This design was run with a modified .lib file in place of the original IHP SG13G2 PDK's. Gate delays, capacitances and power were changed (see the excerpt below), so these are not the results of the original IHP SG13G2. The PDK's .lef, .gds and wire RC files are unchanged.

==> src/rtl/fbox_issue_pkg.sv <==
// Shared types and constants for the FBox issue controller: legal FP major
// opcodes, fflag bit positions, FSM state encoding and the queued request
// record.
package fbox_issue_pkg;

   // FP major opcodes accepted for issue to the core
   localparam logic [6:0] OP_FP     = 7'h53;
   localparam logic [6:0] OP_FMADD  = 7'h43;
   localparam logic [6:0] OP_FMSUB  = 7'h47;
   localparam logic [6:0] OP_FNMSUB = 7'h4B;
   localparam logic [6:0] OP_FNMADD = 7'h4F;

   // Bit positions inside the 5-bit fflags word (NV is the MSB)
   typedef enum int {
      FLAG_NX = 0,
      FLAG_UF = 1,
      FLAG_OF = 2,
      FLAG_DZ = 3,
      FLAG_NV = 4
   } fflag_bit_e;

   // Result flags reported for requests the core never sees
   localparam logic [4:0] FLAG_NV_ONLY = 5'(1 << FLAG_NV);

   // Widest tag the queued record can carry; narrower tags are zero-extended
   localparam int TAG_W_MAX = 8;

   typedef enum logic [1:0] {
      RST_REQ = 2'd0,
      RST_RSP = 2'd1,
      IDLE    = 2'd2,
      WAIT    = 2'd3
   } state_e;

   typedef struct packed {
      logic [6:0]           opcode;
      logic [6:0]           f7;
      logic [2:0]           rm;
      logic [4:0]           rs2;
      logic [63:0]          v1;
      logic [63:0]          v2;
      logic [63:0]          v3;
      logic [TAG_W_MAX-1:0] tag;
   } req_t;

   function automatic logic is_legal_op(input logic [6:0] op);
      return (op == OP_FP) || (op == OP_FMADD) || (op == OP_FMSUB) ||
             (op == OP_FNMSUB) || (op == OP_FNMADD);
   endfunction

endpackage

==> src/rtl/fbox_issue_ctrl_if.sv <==
// Bundle of the request, result and core-facing signals of the FBox issue
// controller. The controller uses the slave view; the pipeline/core
// environment uses the master view.
interface fbox_issue_ctrl_if #(
   parameter int TAG_W = 4
);
   // request from the pipeline
   logic             in_valid;
   logic             in_ready;
   logic [6:0]       in_opcode;
   logic [6:0]       in_f7;
   logic [2:0]       in_rm;
   logic [4:0]       in_rs2;
   logic [63:0]      in_v1;
   logic [63:0]      in_v2;
   logic [63:0]      in_v3;
   logic [TAG_W-1:0] in_tag;
   // result towards writeback
   logic             out_valid;
   logic             out_ready;
   logic [63:0]      out_value;
   logic [4:0]       out_fflags;
   logic [TAG_W-1:0] out_tag;
   logic             out_timeout;
   logic             busy;
   // core server-reset handshake
   logic             core_en_rst_req;
   logic             core_rdy_rst_req;
   logic             core_en_rst_rsp;
   logic             core_rdy_rst_rsp;
   // core request / result
   logic             core_en_req;
   logic [6:0]       core_opcode;
   logic [6:0]       core_f7;
   logic [2:0]       core_rm;
   logic [4:0]       core_rs2;
   logic [63:0]      core_v1;
   logic [63:0]      core_v2;
   logic [63:0]      core_v3;
   logic             core_valid;
   logic [63:0]      core_word_fst;
   logic [4:0]       core_word_snd;

   modport slave (
      input  in_valid, in_opcode, in_f7, in_rm, in_rs2, in_v1, in_v2, in_v3, in_tag,
      output in_ready,
      output out_valid, out_value, out_fflags, out_tag, out_timeout, busy,
      input  out_ready,
      output core_en_rst_req, core_en_rst_rsp,
      input  core_rdy_rst_req, core_rdy_rst_rsp,
      output core_en_req, core_opcode, core_f7, core_rm, core_rs2,
      output core_v1, core_v2, core_v3,
      input  core_valid, core_word_fst, core_word_snd
   );

   modport master (
      output in_valid, in_opcode, in_f7, in_rm, in_rs2, in_v1, in_v2, in_v3, in_tag,
      input  in_ready,
      input  out_valid, out_value, out_fflags, out_tag, out_timeout, busy,
      output out_ready,
      input  core_en_rst_req, core_en_rst_rsp,
      output core_rdy_rst_req, core_rdy_rst_rsp,
      input  core_en_req, core_opcode, core_f7, core_rm, core_rs2,
      input  core_v1, core_v2, core_v3,
      output core_valid, core_word_fst, core_word_snd
   );

endinterface

==> src/rtl/fbox_req_fifo.sv <==
// DEPTH-entry synchronous FIFO of FP requests. The head entry is visible
// combinationally so the issue logic can decode its opcode in the same
// cycle. Callers never push when full nor pop when empty.
module fbox_req_fifo
   import fbox_issue_pkg::*;
#(
   parameter int DEPTH = 4
) (
   input  logic                     CLK,
   input  logic                     RST_N,
   input  logic                     push,
   input  req_t                     push_data,
   input  logic                     pop,
   output req_t                     head,
   output logic                     empty,
   output logic [$clog2(DEPTH):0]   count
);
   localparam int PTR_W = $clog2(DEPTH);

   req_t             mem [DEPTH];
   logic [PTR_W-1:0] wr_ptr_reg;
   logic [PTR_W-1:0] rd_ptr_reg;
   logic [PTR_W:0]   count_reg;

   // storage write; contents only matter once counted as valid
   always_ff @(posedge CLK) begin
      if (push) begin
         mem[wr_ptr_reg] <= push_data;
      end
   end

   // pointers wrap naturally because DEPTH is a power of two
   always_ff @(posedge CLK or negedge RST_N) begin
      if (!RST_N) begin
         wr_ptr_reg <= '0;
         rd_ptr_reg <= '0;
         count_reg  <= '0;
      end else begin
         if (push) wr_ptr_reg <= wr_ptr_reg + 1'b1;
         if (pop)  rd_ptr_reg <= rd_ptr_reg + 1'b1;
         case ({push, pop})
            2'b10:   count_reg <= count_reg + 1'b1;
            2'b01:   count_reg <= count_reg - 1'b1;
            default: count_reg <= count_reg;
         endcase
      end
   end

   assign head  = mem[rd_ptr_reg];
   assign empty = (count_reg == '0);
   assign count = count_reg;

endmodule

==> src/rtl/fbox_issue_ctrl.sv <==
// FBox issue controller: queues tagged FP requests, runs the core's
// server-reset handshake, issues one request at a time and holds each
// result in a ready/valid register for writeback.
// Optional feature: define FBOX_WDOG_EN to add a WAIT-state watchdog that
// reports a timeout result and re-runs the core reset handshake.
module fbox_issue_ctrl
   import fbox_issue_pkg::*;
#(
   parameter int DEPTH          = 4,
   parameter int TAG_W          = 4,
   parameter int TIMEOUT_CYCLES = 1024
) (
   input  logic               CLK,
   input  logic               RST_N,
   fbox_issue_ctrl_if.slave   bus
);
   localparam int CNT_W = $clog2(DEPTH) + 1;
   localparam logic [CNT_W-1:0] DEPTH_C = CNT_W'(DEPTH);

   // parameter sanity checks at elaboration
   if (DEPTH < 2 || (DEPTH & (DEPTH - 1)) != 0) begin : g_bad_depth
      $error("fbox_issue_ctrl: DEPTH must be a power of two >= 2");
   end
   if (TAG_W < 1 || TAG_W > TAG_W_MAX) begin : g_bad_tag
      $error("fbox_issue_ctrl: TAG_W out of range");
   end
   if (TIMEOUT_CYCLES < 2) begin : g_bad_timeout
      $error("fbox_issue_ctrl: TIMEOUT_CYCLES must be >= 2");
   end

   state_e           state_reg, state_next;
   req_t             push_data, head;
   logic             fifo_empty;
   logic [CNT_W-1:0] fifo_count;
   logic             push, pop, in_ready_w;
   logic             issue, load_core, load_illegal;
   logic             en_rst_req, en_rst_rsp;
   logic             unused_tag_hi;

   logic             core_en_req_reg;
   logic [6:0]       core_opcode_reg, core_f7_reg;
   logic [2:0]       core_rm_reg;
   logic [4:0]       core_rs2_reg;
   logic [63:0]      core_v1_reg, core_v2_reg, core_v3_reg;
   logic [TAG_W-1:0] tag_reg;

   logic             out_valid_reg;
   logic [63:0]      out_value_reg;
   logic [4:0]       out_fflags_reg;
   logic [TAG_W-1:0] out_tag_reg;

`ifdef FBOX_WDOG_EN
   localparam int WDOG_W = $clog2(TIMEOUT_CYCLES) + 1;
   localparam logic [WDOG_W-1:0] WDOG_LAST = WDOG_W'(TIMEOUT_CYCLES - 1);
   logic [WDOG_W-1:0] wdog_cnt_reg;
   logic              load_timeout;
   logic              out_timeout_reg;
`endif

   assign push_data = '{opcode: bus.in_opcode, f7: bus.in_f7, rm: bus.in_rm,
                        rs2: bus.in_rs2, v1: bus.in_v1, v2: bus.in_v2,
                        v3: bus.in_v3, tag: TAG_W_MAX'(bus.in_tag)};

   // only the low TAG_W bits of the stored tag carry information
   assign unused_tag_hi = ^head.tag;

   // requests are accepted only once the core reset handshake has completed
   assign in_ready_w = (fifo_count < DEPTH_C) && (state_reg == IDLE || state_reg == WAIT);
   assign push       = bus.in_valid && in_ready_w;

   fbox_req_fifo #(.DEPTH(DEPTH)) u_fifo (
      .CLK       (CLK),
      .RST_N     (RST_N),
      .push      (push),
      .push_data (push_data),
      .pop       (pop),
      .head      (head),
      .empty     (fifo_empty),
      .count     (fifo_count)
   );

   // FSM state register
   always_ff @(posedge CLK or negedge RST_N) begin
      if (!RST_N) state_reg <= RST_REQ;
      else        state_reg <= state_next;
   end

   // next-state decode and single-cycle control strobes; the handshake
   // enables are qualified with RST_N so they stay low while reset is held
   always_comb begin
      state_next   = state_reg;
      pop          = 1'b0;
      issue        = 1'b0;
      load_core    = 1'b0;
      load_illegal = 1'b0;
      en_rst_req   = 1'b0;
      en_rst_rsp   = 1'b0;
`ifdef FBOX_WDOG_EN
      load_timeout = 1'b0;
`endif
      case (state_reg)
         RST_REQ: begin
            if (RST_N && bus.core_rdy_rst_req) begin
               en_rst_req = 1'b1;
               state_next = RST_RSP;
            end
         end
         RST_RSP: begin
            if (RST_N && bus.core_rdy_rst_rsp) begin
               en_rst_rsp = 1'b1;
               state_next = IDLE;
            end
         end
         IDLE: begin
            if (!fifo_empty && (!out_valid_reg || bus.out_ready)) begin
               pop = 1'b1;
               if (is_legal_op(head.opcode)) begin
                  issue      = 1'b1;
                  state_next = WAIT;
               end else begin
                  load_illegal = 1'b1;
               end
            end
         end
         WAIT: begin
            if (bus.core_valid) begin
               load_core  = 1'b1;
               state_next = IDLE;
            end
`ifdef FBOX_WDOG_EN
            else if (wdog_cnt_reg == WDOG_LAST) begin
               load_timeout = 1'b1;
               state_next   = RST_REQ;
            end
`endif
         end
         default: state_next = RST_REQ;
      endcase
   end

   // issue register: one-cycle EN_req pulse, fields held for the whole WAIT
   always_ff @(posedge CLK or negedge RST_N) begin
      if (!RST_N) begin
         core_en_req_reg <= 1'b0;
         core_opcode_reg <= '0;
         core_f7_reg     <= '0;
         core_rm_reg     <= '0;
         core_rs2_reg    <= '0;
         core_v1_reg     <= '0;
         core_v2_reg     <= '0;
         core_v3_reg     <= '0;
         tag_reg         <= '0;
      end else begin
         core_en_req_reg <= issue;
         if (issue) begin
            core_opcode_reg <= head.opcode;
            core_f7_reg     <= head.f7;
            core_rm_reg     <= head.rm;
            core_rs2_reg    <= head.rs2;
            core_v1_reg     <= head.v1;
            core_v2_reg     <= head.v2;
            core_v3_reg     <= head.v3;
            tag_reg         <= head.tag[TAG_W-1:0];
         end
      end
   end

   // result register: a new load wins over a simultaneous drain
   always_ff @(posedge CLK or negedge RST_N) begin
      if (!RST_N) begin
         out_valid_reg  <= 1'b0;
         out_value_reg  <= '0;
         out_fflags_reg <= '0;
         out_tag_reg    <= '0;
`ifdef FBOX_WDOG_EN
         out_timeout_reg <= 1'b0;
`endif
      end else if (load_core) begin
         out_valid_reg  <= 1'b1;
         out_value_reg  <= bus.core_word_fst;
         out_fflags_reg <= bus.core_word_snd;
         out_tag_reg    <= tag_reg;
`ifdef FBOX_WDOG_EN
         out_timeout_reg <= 1'b0;
`endif
      end else if (load_illegal) begin
         out_valid_reg  <= 1'b1;
         out_value_reg  <= '0;
         out_fflags_reg <= FLAG_NV_ONLY;
         out_tag_reg    <= head.tag[TAG_W-1:0];
`ifdef FBOX_WDOG_EN
         out_timeout_reg <= 1'b0;
      end else if (load_timeout) begin
         out_valid_reg   <= 1'b1;
         out_value_reg   <= '0;
         out_fflags_reg  <= FLAG_NV_ONLY;
         out_tag_reg     <= tag_reg;
         out_timeout_reg <= 1'b1;
`endif
      end else if (out_valid_reg && bus.out_ready) begin
         out_valid_reg <= 1'b0;
      end
   end

`ifdef FBOX_WDOG_EN
   // watchdog: zero on the first WAIT cycle, counts every WAIT cycle after
   always_ff @(posedge CLK or negedge RST_N) begin
      if (!RST_N)                 wdog_cnt_reg <= '0;
      else if (issue)             wdog_cnt_reg <= '0;
      else if (state_reg == WAIT) wdog_cnt_reg <= wdog_cnt_reg + 1'b1;
   end
   assign bus.out_timeout = out_timeout_reg;
`else
   assign bus.out_timeout = 1'b0;
`endif

   assign bus.in_ready        = in_ready_w;
   assign bus.out_valid       = out_valid_reg;
   assign bus.out_value       = out_value_reg;
   assign bus.out_fflags      = out_fflags_reg;
   assign bus.out_tag         = out_tag_reg;
   assign bus.busy            = !fifo_empty || (state_reg != IDLE) || out_valid_reg;
   assign bus.core_en_rst_req = en_rst_req;
   assign bus.core_en_rst_rsp = en_rst_rsp;
   assign bus.core_en_req     = core_en_req_reg;
   assign bus.core_opcode     = core_opcode_reg;
   assign bus.core_f7         = core_f7_reg;
   assign bus.core_rm         = core_rm_reg;
   assign bus.core_rs2        = core_rs2_reg;
   assign bus.core_v1         = core_v1_reg;
   assign bus.core_v2         = core_v2_reg;
   assign bus.core_v3         = core_v3_reg;

endmodule
==> src/flat_wrapper.sv <==
// flat-port wrapper written by rule: the top's interface ports become plain ports
module fbox_issue_ctrl_flat import fbox_issue_pkg::*;
#(
   parameter int DEPTH          = 4,
   parameter int TAG_W          = 4,
   parameter int TIMEOUT_CYCLES = 1024
)
  (CLK, RST_N, bus_in_valid, bus_in_opcode, bus_in_f7, bus_in_rm, bus_in_rs2, bus_in_v1, bus_in_v2, bus_in_v3, bus_in_tag, bus_in_ready, bus_out_valid, bus_out_value, bus_out_fflags, bus_out_tag, bus_out_timeout, bus_busy, bus_out_ready, bus_core_en_rst_req, bus_core_en_rst_rsp, bus_core_rdy_rst_req, bus_core_rdy_rst_rsp, bus_core_en_req, bus_core_opcode, bus_core_f7, bus_core_rm, bus_core_rs2, bus_core_v1, bus_core_v2, bus_core_v3, bus_core_valid, bus_core_word_fst, bus_core_word_snd);
  fbox_issue_ctrl_if #(.TAG_W(TAG_W)) bus_i ();
  input  logic CLK;
  input  logic RST_N;
  input wire logic [$bits(bus_i.in_valid)-1:0] bus_in_valid;
  input wire logic [$bits(bus_i.in_opcode)-1:0] bus_in_opcode;
  input wire logic [$bits(bus_i.in_f7)-1:0] bus_in_f7;
  input wire logic [$bits(bus_i.in_rm)-1:0] bus_in_rm;
  input wire logic [$bits(bus_i.in_rs2)-1:0] bus_in_rs2;
  input wire logic [$bits(bus_i.in_v1)-1:0] bus_in_v1;
  input wire logic [$bits(bus_i.in_v2)-1:0] bus_in_v2;
  input wire logic [$bits(bus_i.in_v3)-1:0] bus_in_v3;
  input wire logic [$bits(bus_i.in_tag)-1:0] bus_in_tag;
  output wire logic [$bits(bus_i.in_ready)-1:0] bus_in_ready;
  output wire logic [$bits(bus_i.out_valid)-1:0] bus_out_valid;
  output wire logic [$bits(bus_i.out_value)-1:0] bus_out_value;
  output wire logic [$bits(bus_i.out_fflags)-1:0] bus_out_fflags;
  output wire logic [$bits(bus_i.out_tag)-1:0] bus_out_tag;
  output wire logic [$bits(bus_i.out_timeout)-1:0] bus_out_timeout;
  output wire logic [$bits(bus_i.busy)-1:0] bus_busy;
  input wire logic [$bits(bus_i.out_ready)-1:0] bus_out_ready;
  output wire logic [$bits(bus_i.core_en_rst_req)-1:0] bus_core_en_rst_req;
  output wire logic [$bits(bus_i.core_en_rst_rsp)-1:0] bus_core_en_rst_rsp;
  input wire logic [$bits(bus_i.core_rdy_rst_req)-1:0] bus_core_rdy_rst_req;
  input wire logic [$bits(bus_i.core_rdy_rst_rsp)-1:0] bus_core_rdy_rst_rsp;
  output wire logic [$bits(bus_i.core_en_req)-1:0] bus_core_en_req;
  output wire logic [$bits(bus_i.core_opcode)-1:0] bus_core_opcode;
  output wire logic [$bits(bus_i.core_f7)-1:0] bus_core_f7;
  output wire logic [$bits(bus_i.core_rm)-1:0] bus_core_rm;
  output wire logic [$bits(bus_i.core_rs2)-1:0] bus_core_rs2;
  output wire logic [$bits(bus_i.core_v1)-1:0] bus_core_v1;
  output wire logic [$bits(bus_i.core_v2)-1:0] bus_core_v2;
  output wire logic [$bits(bus_i.core_v3)-1:0] bus_core_v3;
  input wire logic [$bits(bus_i.core_valid)-1:0] bus_core_valid;
  input wire logic [$bits(bus_i.core_word_fst)-1:0] bus_core_word_fst;
  input wire logic [$bits(bus_i.core_word_snd)-1:0] bus_core_word_snd;
  assign bus_i.in_valid = bus_in_valid;
  assign bus_i.in_opcode = bus_in_opcode;
  assign bus_i.in_f7 = bus_in_f7;
  assign bus_i.in_rm = bus_in_rm;
  assign bus_i.in_rs2 = bus_in_rs2;
  assign bus_i.in_v1 = bus_in_v1;
  assign bus_i.in_v2 = bus_in_v2;
  assign bus_i.in_v3 = bus_in_v3;
  assign bus_i.in_tag = bus_in_tag;
  assign bus_in_ready = bus_i.in_ready;
  assign bus_out_valid = bus_i.out_valid;
  assign bus_out_value = bus_i.out_value;
  assign bus_out_fflags = bus_i.out_fflags;
  assign bus_out_tag = bus_i.out_tag;
  assign bus_out_timeout = bus_i.out_timeout;
  assign bus_busy = bus_i.busy;
  assign bus_i.out_ready = bus_out_ready;
  assign bus_core_en_rst_req = bus_i.core_en_rst_req;
  assign bus_core_en_rst_rsp = bus_i.core_en_rst_rsp;
  assign bus_i.core_rdy_rst_req = bus_core_rdy_rst_req;
  assign bus_i.core_rdy_rst_rsp = bus_core_rdy_rst_rsp;
  assign bus_core_en_req = bus_i.core_en_req;
  assign bus_core_opcode = bus_i.core_opcode;
  assign bus_core_f7 = bus_i.core_f7;
  assign bus_core_rm = bus_i.core_rm;
  assign bus_core_rs2 = bus_i.core_rs2;
  assign bus_core_v1 = bus_i.core_v1;
  assign bus_core_v2 = bus_i.core_v2;
  assign bus_core_v3 = bus_i.core_v3;
  assign bus_i.core_valid = bus_core_valid;
  assign bus_i.core_word_fst = bus_core_word_fst;
  assign bus_i.core_word_snd = bus_core_word_snd;
  fbox_issue_ctrl #(.DEPTH(DEPTH), .TAG_W(TAG_W), .TIMEOUT_CYCLES(TIMEOUT_CYCLES)) u_core (.CLK(CLK), .RST_N(RST_N), .bus(bus_i));
endmodule
==> config.mk <==
export PLATFORM = ihp-sg13g2
export DESIGN_NAME = fbox_issue_ctrl_flat
export DESIGN_NICKNAME = d
export VERILOG_FILES = /design/src/rtl/fbox_issue_pkg.sv /design/src/rtl/fbox_issue_ctrl_if.sv /design/src/rtl/fbox_req_fifo.sv /design/src/rtl/fbox_issue_ctrl.sv /design/src/flat_wrapper.sv
export SDC_FILE = /design/constraint.sdc
export NUM_CORES = 1
export LEC_CHECK = 0
export BUFFER_PORTS_ARGS = -buffer_cell sg13g2_buf_2
export CAP_MARGIN = 5
export CORE_ASPECT_RATIO = 1.75
export CORE_UTILIZATION = 49
export DETAILED_ROUTE_END_ITERATION = 12
export GPL_TIMING_DRIVEN = 0
export LIB_FILES = /design/modified/sg13g2_stdcell_typ_1p20V_25C.lib
export PLACE_DENSITY = 0.82
export SYNTH_ARGS = -nofsm -noshare
export SYNTH_HDL_FRONTEND = slang
export SYNTH_HIERARCHICAL = 1
export SYNTH_SLANG_ARGS = --single-unit
==> constraint.sdc <==
create_clock -name CLK -period 1.4 [get_ports CLK]
set_input_delay 0.14 -clock CLK [delete_from_list [all_inputs] [get_ports CLK]]
set_output_delay 0.14 -clock CLK [all_outputs]
set_load 0.02 [all_outputs]
==> ihp-sg13g2_excerpts/config.mk <==
# Excerpt of ihp-sg13g2/config.mk
# A value set with ?= is a default, which the design's own settings replace.
export DONT_USE_CELLS += \
sg13g2_lgcp_1 \
sg13g2_sighold \
sg13g2_slgcp_1 \
sg13g2_dfrbp_2
export CORE_MARGIN ?= 17.5
export PLACE_DENSITY ?= 0.65
export MIN_ROUTING_LAYER    ?= Metal2
export MAX_ROUTING_LAYER    ?= Metal5
==> ihp-sg13g2_excerpts/tech.lef <==
# Excerpt of ihp-sg13g2/lef/sg13g2_tech.lef
LAYER Metal2
  TYPE ROUTING ;
  DIRECTION VERTICAL ;
  PITCH 0.48 ;
  WIDTH 0.20 ;
END Metal2
LAYER Metal3
  TYPE ROUTING ;
  DIRECTION HORIZONTAL ;
  PITCH 0.42 ;
  WIDTH 0.20 ;
END Metal3
LAYER Metal4
  TYPE ROUTING ;
  DIRECTION VERTICAL ;
  PITCH 0.48 ;
  WIDTH 0.20 ;
END Metal4
LAYER Metal5
  TYPE ROUTING ;
  DIRECTION HORIZONTAL ;
  PITCH 0.42 ;
  WIDTH 0.20 ;
END Metal5
# Excerpt of ihp-sg13g2/lef/sg13g2_stdcell.lef
SITE CoreSite
  CLASS CORE ;
  SIZE 0.48 BY 3.78 ;
END CoreSite
==> ihp-sg13g2_excerpts/setRC.tcl <==
# Excerpt of ihp-sg13g2/setRC.tcl
# kohm/um and pF/um, for estimates until the routed wires are extracted.
set_layer_rc -layer Metal2 -resistance 2.53519E-03 -capacitance 1.69121E-04
set_layer_rc -layer Metal3 -resistance 1.54329E-03 -capacitance 1.82832E-04
set_layer_rc -layer Metal4 -resistance 6.31424E-04 -capacitance 1.66454E-04
set_layer_rc -layer Metal5 -resistance 6.84051E-04 -capacitance 8.57431E-05
set_wire_rc -signal -resistance 2.07259E-03 -capacitance 1.73072E-04
set_wire_rc -clock -resistance 2.48603E-03 -capacitance 1.44812E-04
==> ihp-sg13g2_excerpts/modified/cells.lib <==
/* modified .lib (not the original values) */
/* Excerpt of the modified library that the flow read. It holds, for a selection of cell families,
   the type with the most instances after synthesis of run 1. It also covers part of the worst setup
   path after layout of run 1. Delay tables are given for some arcs of that path, cut to the rows
   and columns near its slews and loads. Where several tables fit an arc's edges, the slowest sets
   its delay; tables that set no delay on this path are left out. Further tables are examples, with
   their first few index points only. Other cells, attributes and tables are omitted. */
/* /design/modified/sg13g2_stdcell_typ_1p20V_25C.lib (modified) */
library (sg13g2_stdcell_typ_1p20V_25C) {
  delay_model : table_lookup;
  capacitive_load_unit (1,pf);
  leakage_power_unit : "1pW";
  time_unit : "1ns";
  voltage_unit : "1V";
  nom_voltage : 1.2;
  power_lut_template (POWER_7x7ds1) {
    variable_1 : input_transition_time;
    variable_2 : total_output_net_capacitance;
  }
  lu_table_template (TIMING_DELAY_7x7ds1) {
    variable_1 : input_net_transition;
    variable_2 : total_output_net_capacitance;
  }
  power_lut_template (passive_POWER_7x1ds1) {
    variable_1 : input_transition_time;
  }
  cell (sg13g2_a21oi_2) {
    area : 14.5152;
    cell_leakage_power : 199.183;
    pin (Y) {
      direction : "output";
      function : "!((A1*A2)+B1)";
      max_capacitance : 0.6;
      timing () {
        related_pin : "A1";
        timing_sense : negative_unate;
        timing_type : combinational;
        cell_rise (TIMING_DELAY_7x7ds1) {
          index_1 ("0.0186, 0.0966, 0.174");
          index_2 ("0.001, 0.0468, 0.078");
          values ( \
            "0.0405547, 0.169594, 0.255552", \
            "0.063933, 0.200348, 0.286743", \
            "0.0762276, 0.22612, 0.313602" \
          );
        }
      }
    }
    pin (A1) {
      direction : "input";
      capacitance : 0.00871956;
      rise_capacitance : 0.00863717;
      fall_capacitance : 0.00880194;
    }
    pin (A2) {
      direction : "input";
      capacitance : 0.00912042;
      rise_capacitance : 0.00925704;
      fall_capacitance : 0.0089838;
    }
    pin (B1) {
      direction : "input";
      capacitance : 0.00846017;
      rise_capacitance : 0.00867248;
      fall_capacitance : 0.00824784;
    }
  }
  cell (sg13g2_and2_1) {
    area : 9.072;
    cell_leakage_power : 82.566;
    pin (X) {
      direction : "output";
      function : "(A*B)";
      max_capacitance : 0.3;
      timing () {
        related_pin : "A";
        timing_sense : positive_unate;
        timing_type : combinational;
        cell_rise (TIMING_DELAY_7x7ds1) {
          index_1 ("0.0186, 0.0966");
          index_2 ("0.001, 0.0234, 0.039");
          values ( \
            "0.0576788, 0.117521, 0.155543", \
            "0.0856839, 0.146373, 0.184329" \
          );
        }
      }
    }
    pin (A) {
      direction : "input";
      capacitance : 0.00381384;
      rise_capacitance : 0.00381655;
      fall_capacitance : 0.00381111;
    }
    pin (B) {
      direction : "input";
      capacitance : 0.00380418;
      rise_capacitance : 0.00388425;
      fall_capacitance : 0.00372411;
    }
  }
  cell (sg13g2_buf_16) {
    area : 45.36;
    cell_leakage_power : 1052.9;
    pin (X) {
      direction : "output";
      function : "A";
      max_capacitance : 4.8;
      internal_power () {
        related_pin : "A";
        rise_power (POWER_7x7ds1) {
          index_1 ("0.0186, 0.0966, 0.174");
          index_2 ("0.001, 0.3744");
          values ( \
            "0.0651903, 0.0725459", \
            "0.0641652, 0.0692707", \
            "0.0652094, 0.0681518" \
          );
        }
      }
    }
    pin (A) {
      direction : "input";
      capacitance : 0.0242109;
      rise_capacitance : 0.0246168;
      fall_capacitance : 0.0238049;
    }
  }
  cell (sg13g2_buf_8) {
    area : 23.5872;
    pin (X) {
      direction : "output";
      function : "A";
      max_capacitance : 2.4;
      timing () {
        related_pin : "A";
        timing_sense : positive_unate;
        timing_type : combinational;
        cell_fall (TIMING_DELAY_7x7ds1) {
          index_1 ("0.0186, 0.0966");
          index_2 ("0.001, 0.1872, 0.312");
          values ( \
            "0.0365637, 0.0745787, 0.0952952", \
            "0.0581148, 0.0968316, 0.117583" \
          );
        }
      }
    }
    pin (A) {
      direction : "input";
      capacitance : 0.0121634;
      rise_capacitance : 0.0123666;
      fall_capacitance : 0.0119603;
    }
  }
  cell (sg13g2_dfrbpq_1) {
    area : 48.9888;
    cell_leakage_power : 439.044;
    pin (Q) {
      direction : "output";
      function : "IQ";
      max_capacitance : 0.3;
    }
    pin (CLK) {
      direction : "input";
      capacitance : 0.00329592;
      rise_capacitance : 0.00353353;
      fall_capacitance : 0.00301871;
      internal_power () {
        rise_power (passive_POWER_7x1ds1) {
          index_1 ("0.0186, 0.0966");
          values ( \
            "0.0104945, 0.0101275" \
          );
        }
      }
    }
    pin (D) {
      direction : "input";
      capacitance : 0.00168935;
      rise_capacitance : 0.00167734;
      fall_capacitance : 0.00170137;
    }
    pin (RESET_B) {
      direction : "input";
      capacitance : 0.00605313;
      rise_capacitance : 0.00606494;
      fall_capacitance : 0.00604327;
    }
    ff (IQ,IQN) {
      clear : "RESET_B'";
      clocked_on : "CLK";
      next_state : "D";
    }
  }
  cell (sg13g2_dfrbpq_2) {
    area : 50.8032;
    pin (Q) {
      direction : "output";
      function : "IQ";
      max_capacitance : 0.6;
      timing () {
        related_pin : "CLK";
        timing_sense : non_unate;
        timing_type : rising_edge;
        cell_fall (TIMING_DELAY_7x7ds1) {
          index_1 ("0.0186, 0.0966, 0.174");
          index_2 ("0.001, 0.0468");
          values ( \
            "0.103414, 0.142085", \
            "0.126711, 0.165338", \
            "0.142407, 0.18103" \
          );
        }
      }
    }
    pin (CLK) {
      direction : "input";
      capacitance : 0.00330708;
      rise_capacitance : 0.00354509;
      fall_capacitance : 0.00302939;
    }
    pin (D) {
      direction : "input";
      capacitance : 0.0016937;
      rise_capacitance : 0.00168186;
      fall_capacitance : 0.00170556;
    }
    pin (RESET_B) {
      direction : "input";
      capacitance : 0.00610556;
      rise_capacitance : 0.00611789;
      fall_capacitance : 0.00609529;
    }
    ff (IQ,IQN) {
      clear : "RESET_B'";
      clocked_on : "CLK";
      next_state : "D";
    }
  }
  cell (sg13g2_inv_1) {
    area : 5.4432;
    cell_leakage_power : 31.5016;
    pin (Y) {
      direction : "output";
      function : "!(A)";
      max_capacitance : 0.3;
      timing () {
        related_pin : "A";
        timing_sense : negative_unate;
        timing_type : combinational;
        cell_rise (TIMING_DELAY_7x7ds1) {
          index_1 ("0.0186, 0.0966, 0.174");
          index_2 ("0.001, 0.0234");
          values ( \
            "0.0115162, 0.0475423", \
            "0.0223067, 0.0713322", \
            "0.0276972, 0.0901768" \
          );
        }
      }
    }
    pin (A) {
      direction : "input";
      capacitance : 0.00298215;
      rise_capacitance : 0.00303597;
      fall_capacitance : 0.00292834;
    }
  }
  cell (sg13g2_mux2_1) {
    area : 18.144;
    cell_leakage_power : 157.657;
    pin (X) {
      direction : "output";
      function : "(!S*A0)+(S*A1)";
      max_capacitance : 0.3;
      timing () {
        related_pin : "S";
        timing_sense : negative_unate;
        timing_type : combinational;
        when : "(A0 * !A1)";
        cell_rise (TIMING_DELAY_7x7ds1) {
          index_1 ("0.0186, 0.0966, 0.174");
          index_2 ("0.0234, 0.039, 0.0648");
          values ( \
            "0.134907, 0.166796, 0.219118", \
            "0.159293, 0.191191, 0.243583", \
            "0.174392, 0.206233, 0.258586" \
          );
        }
      }
      internal_power () {
        related_pin : "S";
        rise_power (POWER_7x7ds1) {
          index_1 ("0.0186, 0.0966");
          index_2 ("0.001, 0.0234, 0.039");
          values ( \
            "0.011709, 0.0122, 0.0122355", \
            "0.0115912, 0.0120573, 0.0121326" \
          );
        }
      }
    }
    pin (A0) {
      direction : "input";
      capacitance : 0.00339227;
      rise_capacitance : 0.00344407;
      fall_capacitance : 0.00334046;
    }
    pin (A1) {
      direction : "input";
      capacitance : 0.00351922;
      rise_capacitance : 0.00357082;
      fall_capacitance : 0.00346763;
    }
    pin (S) {
      direction : "input";
      capacitance : 0.00616138;
      rise_capacitance : 0.00621784;
      fall_capacitance : 0.00610492;
    }
  }
  cell (sg13g2_nand2_1) {
    area : 7.2576;
    cell_leakage_power : 58.4968;
    pin (Y) {
      direction : "output";
      function : "!(A*B)";
      max_capacitance : 0.3;
    }
    pin (A) {
      direction : "input";
      capacitance : 0.00300137;
      rise_capacitance : 0.00304475;
      fall_capacitance : 0.00295799;
    }
    pin (B) {
      direction : "input";
      capacitance : 0.00309724;
      rise_capacitance : 0.00321987;
      fall_capacitance : 0.00297461;
    }
  }
  cell (sg13g2_nand4_1) {
    area : 10.8864;
    pin (Y) {
      direction : "output";
      function : "!(A*B*C*D)";
      max_capacitance : 0.3;
      timing () {
        related_pin : "D";
        timing_sense : negative_unate;
        timing_type : combinational;
        cell_fall (TIMING_DELAY_7x7ds1) {
          index_1 ("0.0186, 0.0966");
          index_2 ("0.001, 0.0234");
          values ( \
            "0.0812972, 0.255672", \
            "0.106618, 0.284185" \
          );
        }
      }
    }
    pin (A) {
      direction : "input";
      capacitance : 0.00298587;
      rise_capacitance : 0.00301857;
      fall_capacitance : 0.00295316;
    }
    pin (B) {
      direction : "input";
      capacitance : 0.00313075;
      rise_capacitance : 0.00323126;
      fall_capacitance : 0.00303024;
    }
    pin (C) {
      direction : "input";
      capacitance : 0.00315023;
      rise_capacitance : 0.00326396;
      fall_capacitance : 0.00303651;
    }
    pin (D) {
      direction : "input";
      capacitance : 0.00311931;
      rise_capacitance : 0.00324612;
      fall_capacitance : 0.00299252;
    }
  }
  cell (sg13g2_nor2b_1) {
    area : 9.072;
    cell_leakage_power : 61.2213;
    pin (Y) {
      direction : "output";
      function : "!(A+!B_N)";
      max_capacitance : 0.3;
    }
    pin (A) {
      direction : "input";
      capacitance : 0.00301118;
      rise_capacitance : 0.0030873;
      fall_capacitance : 0.00293507;
    }
    pin (B_N) {
      direction : "input";
      capacitance : 0.00233391;
      rise_capacitance : 0.00236501;
      fall_capacitance : 0.00230281;
    }
  }
  cell (sg13g2_nor2b_2) {
    area : 12.7008;
    pin (Y) {
      direction : "output";
      function : "!(A+!B_N)";
      max_capacitance : 0.6;
      timing () {
        related_pin : "B_N";
        timing_sense : positive_unate;
        timing_type : combinational;
        cell_rise (TIMING_DELAY_7x7ds1) {
          index_1 ("0.0186, 0.0966");
          index_2 ("0.001, 0.0468, 0.078");
          values ( \
            "0.0659881, 0.179745, 0.255175", \
            "0.0979306, 0.211787, 0.287456" \
          );
        }
      }
    }
    pin (A) {
      direction : "input";
      capacitance : 0.0058418;
      rise_capacitance : 0.00600282;
      fall_capacitance : 0.00568079;
    }
    pin (B_N) {
      direction : "input";
      capacitance : 0.00276088;
      rise_capacitance : 0.00280677;
      fall_capacitance : 0.002715;
    }
  }
  cell (sg13g2_o21ai_1) {
    area : 9.072;
    cell_leakage_power : 74.7176;
    pin (Y) {
      direction : "output";
      function : "!((A1+A2)*B1)";
      max_capacitance : 0.3;
      timing () {
        related_pin : "A1";
        timing_sense : negative_unate;
        timing_type : combinational;
        cell_rise (TIMING_DELAY_7x7ds1) {
          index_1 ("0.0186, 0.0966, 0.174");
          index_2 ("0.001, 0.0234");
          values ( \
            "0.0581521, 0.194555", \
            "0.082953, 0.222748", \
            "0.0990791, 0.246876" \
          );
        }
      }
    }
    pin (A1) {
      direction : "input";
      capacitance : 0.00377614;
      rise_capacitance : 0.00387988;
      fall_capacitance : 0.00367239;
    }
    pin (A2) {
      direction : "input";
      capacitance : 0.00374147;
      rise_capacitance : 0.00395084;
      fall_capacitance : 0.0035321;
    }
    pin (B1) {
      direction : "input";
      capacitance : 0.00359479;
      rise_capacitance : 0.00369557;
      fall_capacitance : 0.003494;
    }
  }
  cell (sg13g2_or4_1) {
    area : 14.5152;
    cell_leakage_power : 116.662;
    pin (X) {
      direction : "output";
      function : "(A+B+C+D)";
      max_capacitance : 0.3;
      timing () {
        related_pin : "D";
        timing_sense : positive_unate;
        timing_type : combinational;
        cell_fall (TIMING_DELAY_7x7ds1) {
          index_1 ("0.0186, 0.0966");
          index_2 ("0.001, 0.0234");
          values ( \
            "0.0872445, 0.141012", \
            "0.103277, 0.157264" \
          );
        }
      }
    }
    pin (A) {
      direction : "input";
      capacitance : 0.00307954;
      rise_capacitance : 0.00309521;
      fall_capacitance : 0.00306387;
    }
    pin (B) {
      direction : "input";
      capacitance : 0.00297161;
      rise_capacitance : 0.00301338;
      fall_capacitance : 0.00292985;
    }
    pin (C) {
      direction : "input";
      capacitance : 0.00293262;
      rise_capacitance : 0.00299329;
      fall_capacitance : 0.00287197;
    }
    pin (D) {
      direction : "input";
      capacitance : 0.00283493;
      rise_capacitance : 0.00295902;
      fall_capacitance : 0.00271083;
    }
  }
  cell (sg13g2_tiehi) {
    area : 7.2576;
    cell_leakage_power : 34.259;
    pin (L_HI) {
      direction : "output";
      function : "1";
    }
  }
  cell (sg13g2_xnor2_1) {
    area : 14.5152;
    cell_leakage_power : 157.761;
    pin (Y) {
      direction : "output";
      function : "!(A^B)";
      max_capacitance : 0.3;
      timing () {
        related_pin : "A";
        timing_sense : non_unate;
        timing_type : combinational;
        cell_rise (TIMING_DELAY_7x7ds1) {
          index_1 ("0.0186, 0.0966, 0.174");
          index_2 ("0.001, 0.0234, 0.039");
          values ( \
            "0.0288299, 0.0987999, 0.146464", \
            "0.043427, 0.115849, 0.163706", \
            "0.052495, 0.130575, 0.178845" \
          );
        }
      }
    }
    pin (A) {
      direction : "input";
      capacitance : 0.00550935;
      rise_capacitance : 0.00554188;
      fall_capacitance : 0.00547683;
    }
    pin (B) {
      direction : "input";
      capacitance : 0.00498654;
      rise_capacitance : 0.00500742;
      fall_capacitance : 0.00496567;
    }
  }
}
# results with the modified .lib
### After elaboration in Yosys (flattened, before gate mapping)

Memory sizes are Yosys's and may differ from the RTL's.
Index checks and enable logic that the tools add are counted.

* add/subtract/negate cells: 4
* order comparisons: 1
* equal/unequal tests: 16
* multiplexer cells: 32
* reductions and logical operators: 22

Operators with widths (count)
* two-way mux 64 bit: 2
* equality test 7 bit (second input constant): 5
* two-way mux 1 bit: 19
* two-way mux 2 bit: 5
* two-way mux 5 bit: 2
* logical OR 1 bit: 8
* two-way mux 4 bit: 2
* inequality test 2 bit (second input constant): 4
* one-hot mux 2 bit (4 select lines): 1
* equality test 2 bit (second input constant): 3
* logical AND 1 bit: 6
* one-hot mux 3 bit (2 select lines): 1
* AND reduction 5 bit: 1
* adder 2 x 1 -> 2 bit (second input constant): 2
* equality test 2 x 1 -> 1 bit (second input constant): 2
* inequality test 2 x 1 -> 1 bit (second input constant): 2
* nonzero test 2 bit: 2
* adder 3 x 1 -> 3 bit (second input constant): 1
* zero test 3 bit: 1
* < comparator 3 bit (second input constant): 1
* nonzero test 3 bit: 1
* subtractor 3 x 1 -> 3 bit (second input constant): 1
* zero test 1 bit: 2
* zero test 2 bit: 1

* register bits: 302
* bits in writable memories: 872
* input port bits: 294
* logic and storage cells: 93
* memories kept: 1

Memory list
* u_core.u_fifo.mem: words 4, width 218, read ports 1, clocked after memory_dff 0, wr ports 1, RTL line fbox_req_fifo.sv:20 `req_t mem [DEPTH];`

### Longest topological paths before layout

Gate-level depths: netlist of run 1.
An unclocked memory read counts as a cell.

* word-level depth: 11
* mapped depth: 12
* depth with buffers taken out: 5

### Hierarchy

The synthesis of run 1 kept the hierarchy.

By module, submodules not included
* fbox_req_fifo: times used 1, cells each 2181, area each 72855.4 um^2, sequential area each 43845.0 um^2
* fbox_issue_ctrl: times used 1, cells each 809, area each 21796.4 um^2, sequential area each 14451.7 um^2

### Worst setup path after synthesis of run 1

OpenSTA, ideal clock, no wires.

* path kind: register to register
* from: register u_core.u_fifo.rd_ptr_reg[0]
* to: register u_core.core_f7_reg[0] (netlist: u_core/bus.core_f7[0])
* library setup time: 0.072 ns
* arrival time: 1.114 ns
* required time: 1.328 ns
* setup slack: 0.214 ns
* stages on the path, launching flop included: 13
* buffers on the path: 7
* path through: dfrbpq_1 -> buf_2 -> buf_2 -> buf_4 -> mux4_1 -> o21ai_1 -> nand4_1 -> buf_2 -> or4_1 -> buf_4 -> buf_16 -> buf_16 -> mux2_1

RTL lines
* from (decl): RTL line fbox_req_fifo.sv:22 `logic [PTR_W-1:0] rd_ptr_reg;`
* from (signal assigned): RTL line fbox_req_fifo.sv:40 `if (pop) rd_ptr_reg <= rd_ptr_reg + 1'b1;`
* to (signal assigned): RTL line fbox_issue_ctrl.sv:157 `core_f7_reg <= head.f7;`
* to (decl): RTL line fbox_issue_ctrl.sv:41 `logic [6:0] core_opcode_reg, core_f7_reg;`

### Cells and area after synthesis of run 1, for the excerpt's cell types

Cells by type
* dfrbpq_1: count 1190, area of all instances 58296.7 um^2
* mux2_1: count 1111, area of all instances 20158.0 um^2
* nand2_1: count 139, area of all instances 1008.8 um^2
* buf_16: count 83, area of all instances 3764.9 um^2
* o21ai_1: count 70, area of all instances 635.0 um^2
* buf_8: count 31, area of all instances 731.2 um^2
* and2_1: count 6, area of all instances 54.4 um^2
* nor2b_1: count 6, area of all instances 54.4 um^2
* xnor2_1: count 4, area of all instances 58.1 um^2
* inv_1: count 3, area of all instances 16.3 um^2
* a21oi_2: count 1, area of all instances 14.5 um^2
* or4_1: count 1, area of all instances 14.5 um^2
* nand4_1: count 1, area of all instances 10.9 um^2
* tiehi: count 1, area of all instances 7.3 um^2
* other types (18): count 343, area of all instances 9826.8 um^2
* total: count 2990, area of all instances 94651.8 um^2

### Slew, load and delay along the final worst setup path of run 1

With extracted wires. A load is pins plus wire; the timer also models wire resistance, so a delay can differ from the table's value at that load.

* path kind: register to register
* launch clock arrival: 0.2546 ns

Arc by arc
* dfrbpq_2: arc CLK to Q, edge in and out rise to fall, wire delay to the input 0.0000 ns, slew at the input 0.0135 ns, fanout 3, load 0.0458 pF, cell delay 0.1394 ns, arrival at the output 0.3940 ns
* buf_8: arc A to X, edge in and out fall to fall, wire delay to the input 0.0003 ns, slew at the input 0.0514 ns, fanout 2, load 0.0320 pF, cell delay 0.0519 ns, arrival at the output 0.4462 ns
* buf_16: arc A to X, edge in and out fall to fall, wire delay to the input 0.0004 ns, slew at the input 0.0161 ns, fanout 4, load 0.0588 pF, cell delay 0.0417 ns, arrival at the output 0.4882 ns
* buf_16: arc A to X, edge in and out fall to fall, wire delay to the input 0.0008 ns, slew at the input 0.0152 ns, fanout 3, load 0.0397 pF, cell delay 0.0395 ns, arrival at the output 0.5285 ns
* buf_16: arc A to X, edge in and out fall to fall, wire delay to the input 0.0009 ns, slew at the input 0.0134 ns, fanout 5, load 0.0333 pF, cell delay 0.0384 ns, arrival at the output 0.5678 ns
* mux4_1: arc S0 to X, edge in and out fall to rise, wire delay to the input 0.0008 ns, slew at the input 0.0127 ns, fanout 1, load 0.0072 pF, cell delay 0.1425 ns, arrival at the output 0.7111 ns
* nor2b_2: arc B_N to Y, edge in and out rise to rise, wire delay to the input 0.0001 ns, slew at the input 0.0361 ns, fanout 1, load 0.0041 pF, cell delay 0.0808 ns, arrival at the output 0.7919 ns
* nand4_1: arc D to Y, edge in and out rise to fall, wire delay to the input 0.0000 ns, slew at the input 0.0324 ns, fanout 1, load 0.0164 pF, cell delay 0.2060 ns, arrival at the output 0.9980 ns
* buf_4: arc A to X, edge in and out fall to fall, wire delay to the input 0.0004 ns, slew at the input 0.2056 ns, fanout 2, load 0.0160 pF, cell delay 0.0828 ns, arrival at the output 1.0811 ns
* or4_1: arc D to X, edge in and out fall to fall, wire delay to the input 0.0002 ns, slew at the input 0.0199 ns, fanout 1, load 0.0126 pF, cell delay 0.1154 ns, arrival at the output 1.1967 ns
* buf_8: arc A to X, edge in and out fall to fall, wire delay to the input 0.0001 ns, slew at the input 0.0447 ns, fanout 3, load 0.0817 pF, cell delay 0.0588 ns, arrival at the output 1.2555 ns
* buf_16: arc A to X, edge in and out fall to fall, wire delay to the input 0.0009 ns, slew at the input 0.0269 ns, fanout 2, load 0.0420 pF, cell delay 0.0428 ns, arrival at the output 1.2993 ns
* buf_16: arc A to X, edge in and out fall to fall, wire delay to the input 0.0014 ns, slew at the input 0.0138 ns, fanout 2, load 0.0576 pF, cell delay 0.0407 ns, arrival at the output 1.3414 ns
* buf_16: arc A to X, edge in and out fall to fall, wire delay to the input 0.0014 ns, slew at the input 0.0151 ns, fanout 7, load 0.1855 pF, cell delay 0.0492 ns, arrival at the output 1.3920 ns
* buf_8: arc A to X, edge in and out fall to fall, wire delay to the input 0.0089 ns, slew at the input 0.0349 ns, fanout 1, load 0.0153 pF, cell delay 0.0440 ns, arrival at the output 1.4448 ns
* buf_8: arc A to X, edge in and out fall to fall, wire delay to the input 0.0002 ns, slew at the input 0.0126 ns, fanout 1, load 0.0249 pF, cell delay 0.0397 ns, arrival at the output 1.4847 ns
* buf_16: arc A to X, edge in and out fall to fall, wire delay to the input 0.0003 ns, slew at the input 0.0140 ns, fanout 3, load 0.0743 pF, cell delay 0.0418 ns, arrival at the output 1.5268 ns
* buf_16: arc A to X, edge in and out fall to fall, wire delay to the input 0.0036 ns, slew at the input 0.0178 ns, fanout 8, load 0.0637 pF, cell delay 0.0426 ns, arrival at the output 1.5731 ns
* mux2_1: arc S to X, edge in and out fall to rise, wire delay to the input 0.0004 ns, slew at the input 0.0157 ns, fanout 1, load 0.0271 pF, cell delay 0.1411 ns, arrival at the output 1.7147 ns

* arrival time: 1.7158 ns
* required time: 1.5804 ns
* setup slack: -0.1354 ns

# results with the modified .lib
==> results of run 1 <==
## power by group
part           switching, mW  internal (mW)  total, mW
sequential              7.10           64.4       71.5
combinational           17.4           28.6       46.0
clock                   13.0           19.4       32.4
total                   37.4            112        150
## timing repair
| item | CTS | global route |
|---|---|---|
| pin swaps | 5 | 5 |
| endpoints found under the hold margin | 944 | 140 |
| hold buffers | 290 | 83 |
| endpoints found under the setup margin | 896 | 583 |
| setup buffers | 57 | 61 |
| resized for setup | 258 | 124 |
## stage by stage
step                      cell area, sq um  power (mW)  hold slack (ns)  setup slack [ns]
final                               126000         150            0.182            -0.135
after global routing                126000         154           0.0737            -0.213
after CTS                           124000         148           0.0172           -0.0864
after detailed placement            107000         113            0.171             -1.16
after global placement              105000         111            0.165             -2.06
after floorplan                      99700         102            0.158             0.245
## metal layers
| layer | vias to the layer above | share of wire | track usage |
|---|---|---|---|
| Metal2 | 16400 | 0.57 | 0.308 |
| Metal3 | 1053 | 0.38 | 0.164 |
| Metal5 | - | 0.00048 | 0 |
| Metal1 | 16000 | - | - |
| Metal4 | 14 | 0.048 | 0.00849 |
## layout make-up
type,count,area (sq um),share of cell area
clock inverters,1,7.26,0.0000576
inverters,3,16.3,0.000129
flip-flops and latches,1174,57500,0.456
clock buffers,209,9480,0.0752
repair buffers,1309,17200,0.136
diodes,1,5.44,0.0000432
plain buffers,192,5210,0.0413
multi-input cells,1569,30400,0.241
tie cells,873,6340,0.0502
## path summary, 6_finish.rpt
path | startpoint | endpoint | slack, ns | cells past startpoint
worst min register to register | u_core/bus.core_opcode[5] | u_core/bus.core_opcode[5] | 0.18 | 1
worst max register to register | u_core/u_fifo/rd_ptr_reg[0] | u_core/bus.core_v3[13] | -0.14 | 18
min in group asynchronous | RST_N | u_core/bus.core_v2[28] | 0.23 | 2
worst max-delay path | u_core/u_fifo/rd_ptr_reg[0] | u_core/bus.core_v3[13] | -0.14 | 18
worst min-delay path | u_core/bus.core_opcode[5] | u_core/bus.core_opcode[5] | 0.18 | 1
max in group asynchronous | RST_N | u_core/bus.core_v3[55] | 0.63 | 5
## worst reg2reg max path, delay by kind of cell, from the launching register on
kind          cells  stage delay [ns]
buf+inv          13             0.62
flops             1             0.14
mux               2             0.28
simple gates      3             0.41
==> summary.md, run 1 <==
| Metric | Value |
|---|---|
| Status | `complete, but fails checks` |
| Failing checks | `max-fanout violations, negative setup slack` |
| Bufs and invs on worst path | `13` |
| Max incr delay on CP | `approximately 0.21 ns` |
| Total grt overflow | `0` |
| Detailed-route vias per instance | `approximately 6.3` |
| Die ar. | `224,000 sq um` |
| Post-Syn Area | `~93,000 sq um` |
| Req. time, crit path | `between 1.5 and 2 ns` |
| Lkg Pwr | `around 3500 nW` |
| First-pass GRT wire length | `297,000 microns` |
| Worst setup SP type | `flop` |
| H-Tree Depth | `5` |
| Max Clock Freq | `around 650 MHz` |
| Final nets | `about 5,600` |
| Placed cells | `4,651` |
| Layout area overhead | `35.0%` |
| WL final | `219,000 microns` |
| Sum Neg Setup Slack | `-5.21 ns` |
| Vias in the first global route | `~35,000` |
| Most common cell after layout, fill and taps aside | `dfrbpq_1` |
| # setup viols final | `122` |
| Tcrit/Tclk final | `1.10` |
| Post-route setup slack | `-0.135 ns` |
| Number of max-cap violations | `0` |
| CTS buffer count | `roughly 200` |
| Clock transition at the registers of the reported paths | `0.02 ns` |
| Metal2 wire length | `roughly 130,000 microns` |
| 1st-pass router iterations | `5` |
| Worst-skew pair later-pin latency | `about 0.27 ns` |
| Cell Count, Final, Fillers Out | `~5,300` |
| DR vias | `between 30,000 and 40,000` |
| Share of cells above drive strength 1 | `0.212` |
| Max Clock Skew | `~0.013 ns` |
| Slew at the pin with the worst max-slew slack | `around 0.50 ns` |
| DR iter-0 viols | `roughly 2,300` |
| Die X-Extent | `about 370 microns` |
| Max FFs per register | `between 800 and 900` |
| Core Area | `approximately 190,000 sq um` |
| Antenna violations before repair | `5` |
| Final Core Density | `0.666` |
| Gate Count Post-Synth | `2,954` |
| CTS tree | `done` |
| Starting density of the core | `0.493` |
| Critical path's most frequent cell | `buf_16` |
| Hold Fails Final Rpt | `0` |
| Commonest cells after routing, fill and taps aside | `dfrbpq_1, mux2_1, tiehi` |
| Rel. slew slack | `0.799` |
| Worst setup EP type | `flop` |
| Metal3 Routed Length | `roughly 83,000 microns` |
| Residual DRC | `0` |
| Power per cell area | `roughly 1200 nW/um^2` |
| Crit path max-delay family | `buffers and inverters` |
| Largest net degree at the start of global routing | `17` |
| Routed wl Metal4 | `roughly 10,000 microns` |
| Longest Clk Path Bufs | `4` |
| RSZ-0062 raised after global routing | `yes` |
| Syn Area/Cell | `~32 sq um` |
| GRT Total Usage | `0.117` |
| Post-route ant nets | `0` |
| IO Pins | `about 590` |
| Final Max Tran Viols | `0` |
| Min-Delay Path Class | `reg2reg` |
| Top reg by flops | `u_core/u_fifo/mem` |
| Die height | `613 microns` |
| DR WL/cell | `~41 microns` |
| Critical Path AT | `1.72 ns` |
| Routability cong. | `between 0.5 and 0.6` |
| Peak VDD IR | `approximately 0.015 V` |
| Synthesis Warnings | `5` |
| Crit path kind | `reg2reg` |
| Buffers on Ports | `between 500 and 600` |
| Filler Cell Count | `7,265` |
| Critical Path, Cell by Cell | `buf_8 > buf_16 > buf_16 > buf_16 > mux4_1 > nor2b_2 > nand4_1 > buf_4 > or4_1 > buf_8 > buf_16 > buf_16 > buf_16 > buf_8 > buf_8 > buf_16 > buf_16 > mux2_1` |
| Max-fanout violation count | `1` |
| Critical-path top delay cell | `nand4_1` |
| Site row count | `between 150 and 200` |
| Critical path peak fanout | `8` |
| Fin crit period | `approximately 1.5 ns` |
| Root Buffer | `buf_16` |
| CTS sink count | `roughly 1,200` |
| Tapcells | `0` |
| Dpl hpwl | `~150,000 microns` |
(Power assumes the default switching activity.)
==> run 2: changes to the inputs <==
--- a/config.mk
+++ b/config.mk
@@ -9,6 +9,7 @@
 export CAP_MARGIN = 5
 export CORE_ASPECT_RATIO = 1.75
 export CORE_UTILIZATION = 49
+export CTS_BUF_LIST = sg13g2_buf_2 sg13g2_buf_4 sg13g2_buf_8
 export DETAILED_ROUTE_END_ITERATION = 12
 export GPL_TIMING_DRIVEN = 0
 export LIB_FILES = /design/modified/sg13g2_stdcell_typ_1p20V_25C.lib
# results with the modified .lib
==> run 2 against run 1 <==
The flow still finishes with violations (max-fanout violations, negative setup slack). Count of clock-buffer cells in the layout did not move. Largest cell class unchanged. Worst hold slack about the same. Final area is 2.0% lower. Critical endpoint is now u_core/bus.core_v3[3]. Fmax decreased by 3.4%.
==> summary.md, run 2 (synthesized netlist as in run 1, its figures left out) <==
| Metric | Value |
|---|---|
| DR WL/cell | `39.9 microns (-2.9%)` |
| Die ar. | `224,000 sq um (unchanged)` |
| Core Area | `189,000 sq um (unchanged)` |
| Tcrit/Tclk final | `1.14 (+0.0388)` |
| Max FFs per register | `872 (unchanged)` |
| Routed wl Metal4 | `10,500 microns (+0.66%)` |
| Final Core Density | `0.652 (-0.0136)` |
| Crit path depth | `20 (+2)` |
| Power per cell area | `1120 nW/um^2 (-6.0%)` |
| Vias in the first global route | `34,300 (-0.61%)` |
| IO Pins | `588 (unchanged)` |
| Clock transition at the registers of the reported paths | `0.02 ns (about the same)` |
| 1st-pass router iterations | `4 (-1)` |
| Starting density of the core | `0.493 (unchanged)` |
| Lkg Pwr | `3480 nW (+0.16%)` |
| Final Max Tran Viols | `0 (unchanged)` |
| Number of max-cap violations | `0 (unchanged)` |
| Hold Path Depth | `1 (unchanged)` |
| Dpl hpwl | `148,000 microns (unchanged)` |
| Tapcells | `0 (unchanged)` |
| Layout area overhead | `32.2%` |
| Crit path max-delay family | `buffers and inverters` |
| Max Clock Skew | `0.0142 ns (+0.000867 ns)` |
| Metal3 Resource Use GR | `0.163 (-0.00131)` |
| Failing checks | `max-fanout violations, negative setup slack` |
| Status | `complete, but fails checks` |
| DR vias | `33,600 (+0.47%)` |
| Slew at the pin with the worst max-slew slack | `0.476 ns (-0.0268 ns)` |
| Critical path's most frequent cell | `buf_16` |
| WL final | `217,000 microns (-1.0%)` |
| Die X-Extent | `365 microns (unchanged)` |
| Buffers on Ports | `586 (unchanged)` |
| Global Route Metal4 Usage | `0.00685 (-0.00164)` |
| Worst setup SP type | `flop` |
| Grt Metal2 use | `0.294 (-0.0143)` |
| Critical path peak fanout | `6 (-2)` |
| Worst Hold Margin | `0.182 ns (+0.000416 ns)` |
| Hold Fails Final Rpt | `0 (unchanged)` |
| Peak VDD IR | `0.0213 V (+40%)` |
| Antenna violations before repair | `5 (unchanged)` |
| Post-route ant nets | `0 (unchanged)` |
| Crit path kind | `reg2reg` |
| Worst setup EP type | `flop` |
| Placement Setup Slack | `-1.16 ns (unchanged)` |
| Detailed-route vias per instance | `6.19 (-1.5%)` |
| Most common cell after layout, fill and taps aside | `dfrbpq_1` |
| Multi-input logic area | `30,400 sq um (about the same)` |
| Final nets | `5,717 (+1.9%)` |
| Pwr Total | `138 mW (-8.0%)` |
| Bufs and invs on worst path | `15 (+2)` |
| DR iter-0 viols | `2,216 (-3.7%)` |
| Worst-skew pair later-pin latency | `0.29 ns (+0.02 ns)` |
| Max Clock Freq | `629 MHz (-3.4%)` |
| Gr busiest metal | `Metal2` |
| CTS buffer count | `196 (unchanged)` |
| Critical Path AT | `1.81 ns (+0.09 ns)` |
| Longest Clk Path Bufs | `4 (unchanged)` |
| CTS sink count | `1,174 (unchanged)` |
| Filler Cell Count | `7,586 (+4.4%)` |
| Critical Path, Cell by Cell | `buf_16 > buf_16 > buf_16 > buf_16 > mux4_1 > nor2b_2 > nand4_1 > buf_4 > or4_1 > buf_8 > buf_16 > buf_16 > buf_16 > buf_8 > buf_16 > buf_16 > buf_16 > buf_16 > buf_8 > mux2_1` |
| Sum Neg Setup Slack | `-19.49 ns (-14.29 ns)` |
| Commonest cells after routing, fill and taps aside | `dfrbpq_1, mux2_1, tiehi` |
| First-pass GRT wire length | `288,000 microns (-3.0%)` |
| CTS tree | `done` |
| Rel. slew slack | `0.810 (+0.0107)` |
| R2R depth | `20 (+2)` |
| Residual DRC | `0 (unchanged)` |
| Max incr delay on CP | `0.22 ns (about the same)` |
| Post-route setup slack | `-0.190 ns (-0.0543 ns)` |
| Min-Delay Path Class | `reg2reg` |
| Die height | `613 microns (unchanged)` |
| Critical-path top delay cell | `nand4_1` |
| Site row count | `152 (unchanged)` |
| Metal3 Routed Length | `82,300 microns (-0.81%)` |
| # setup viols final | `268 (+120%)` |
| Top reg by flops | `u_core/u_fifo/mem` |
| Fin crit period | `1.59 ns (+0.0543 ns)` |
| Share of cells above drive strength 1 | `0.215 (+0.00253)` |
| Root Buffer | `buf_8` |
| Reg area | `57,500 sq um (unchanged)` |
| Largest net degree at the start of global routing | `17 (unchanged)` |
| H-Tree Depth | `5 (unchanged)` |
| GRT Total Usage | `0.113 (-0.00397)` |
| Max-fanout violation count | `1 (unchanged)` |
| Total grt overflow | `0 (unchanged)` |
| Routability cong. | `0.538 (unchanged)` |
| Req. time, crit path | `1.62 ns (+0.04 ns)` |
| Metal2 wire length | `124,000 microns (-1.3%)` |
| RSZ-0062 raised after global routing | `yes` |
## run 2: timing repair
item / in CTS / in global routing
setup buffers: 57 / 92
cloned: 0 / 0
resized for setup: 268 / 178
setup endpoints to repair: 890 / 732
hold buffers: 290 / 152
hold endpoints to repair: 944 / 370
pin swaps: 7 / 34
## run 2: report_power, final
group / internal, mW / switching (mW)
sequential: 64.4 / 6.97
combinational: 29.1 / 17.3
clock: 9.87 / 10.4
## run 2: final timing paths
kind                                                 end  slack (ns)                         from
worst max-delay path               u_core/bus.core_v3[3]       -0.19  u_core/u_fifo/rd_ptr_reg[0]
worst min-delay path              u_core/u_fifo/count[2]        0.18       u_core/u_fifo/count[2]
worst max register to register     u_core/bus.core_v3[3]       -0.19  u_core/u_fifo/rd_ptr_reg[0]
worst min register to register    u_core/u_fifo/count[2]        0.18       u_core/u_fifo/count[2]
max in group asynchronous       u_core/bus.out_value[23]        0.59                        RST_N
min in group asynchronous         u_core/bus.core_v2[28]        0.25                        RST_N
## run 2: final cells by class
cell class	count	share of cell area
Clock buffer	209	0.0399
Antenna cell	1	0.0000441
Sequential cell	1174	0.466
Inverter	3	0.000132
Multi-Input combinational cell	1569	0.246
Buffer	196	0.0437
Clock inverter	1	0.0000587
Timing Repair Buffer	1410	0.154
Tie cell	873	0.0513
## run 2: layer usage
metal   up-vias  share of wire
Metal5        -        0.00038
Metal4       14          0.049
Metal3     1025           0.38
Metal2    16400           0.57
Metal1    16200              -
## run 2: worst reg2reg max path, stage delays in order (launching register included)
cell and delay (ns):
dfrbpq_2 0.15, buf_16 0.05, buf_16 0.04, buf_16 0.04
buf_16 0.04, mux4_1 0.15, nor2b_2 0.08, nand4_1 0.22
buf_4 0.09, or4_1 0.12, buf_8 0.06, buf_16 0.04
buf_16 0.04, buf_16 0.05, buf_8 0.05, buf_16 0.04
buf_16 0.04, buf_16 0.04, buf_16 0.04, buf_8 0.05
mux2_1 0.10
## run 2: stage by stage
step | cell area, sq um | std cells
floorplan | 99700 | 3825
global placement | 105000 | 4411
detailed placement | 107000 | 4651
CTS | 119000 | 5204
global route | 124000 | 5435
finish | 124000 | 5436
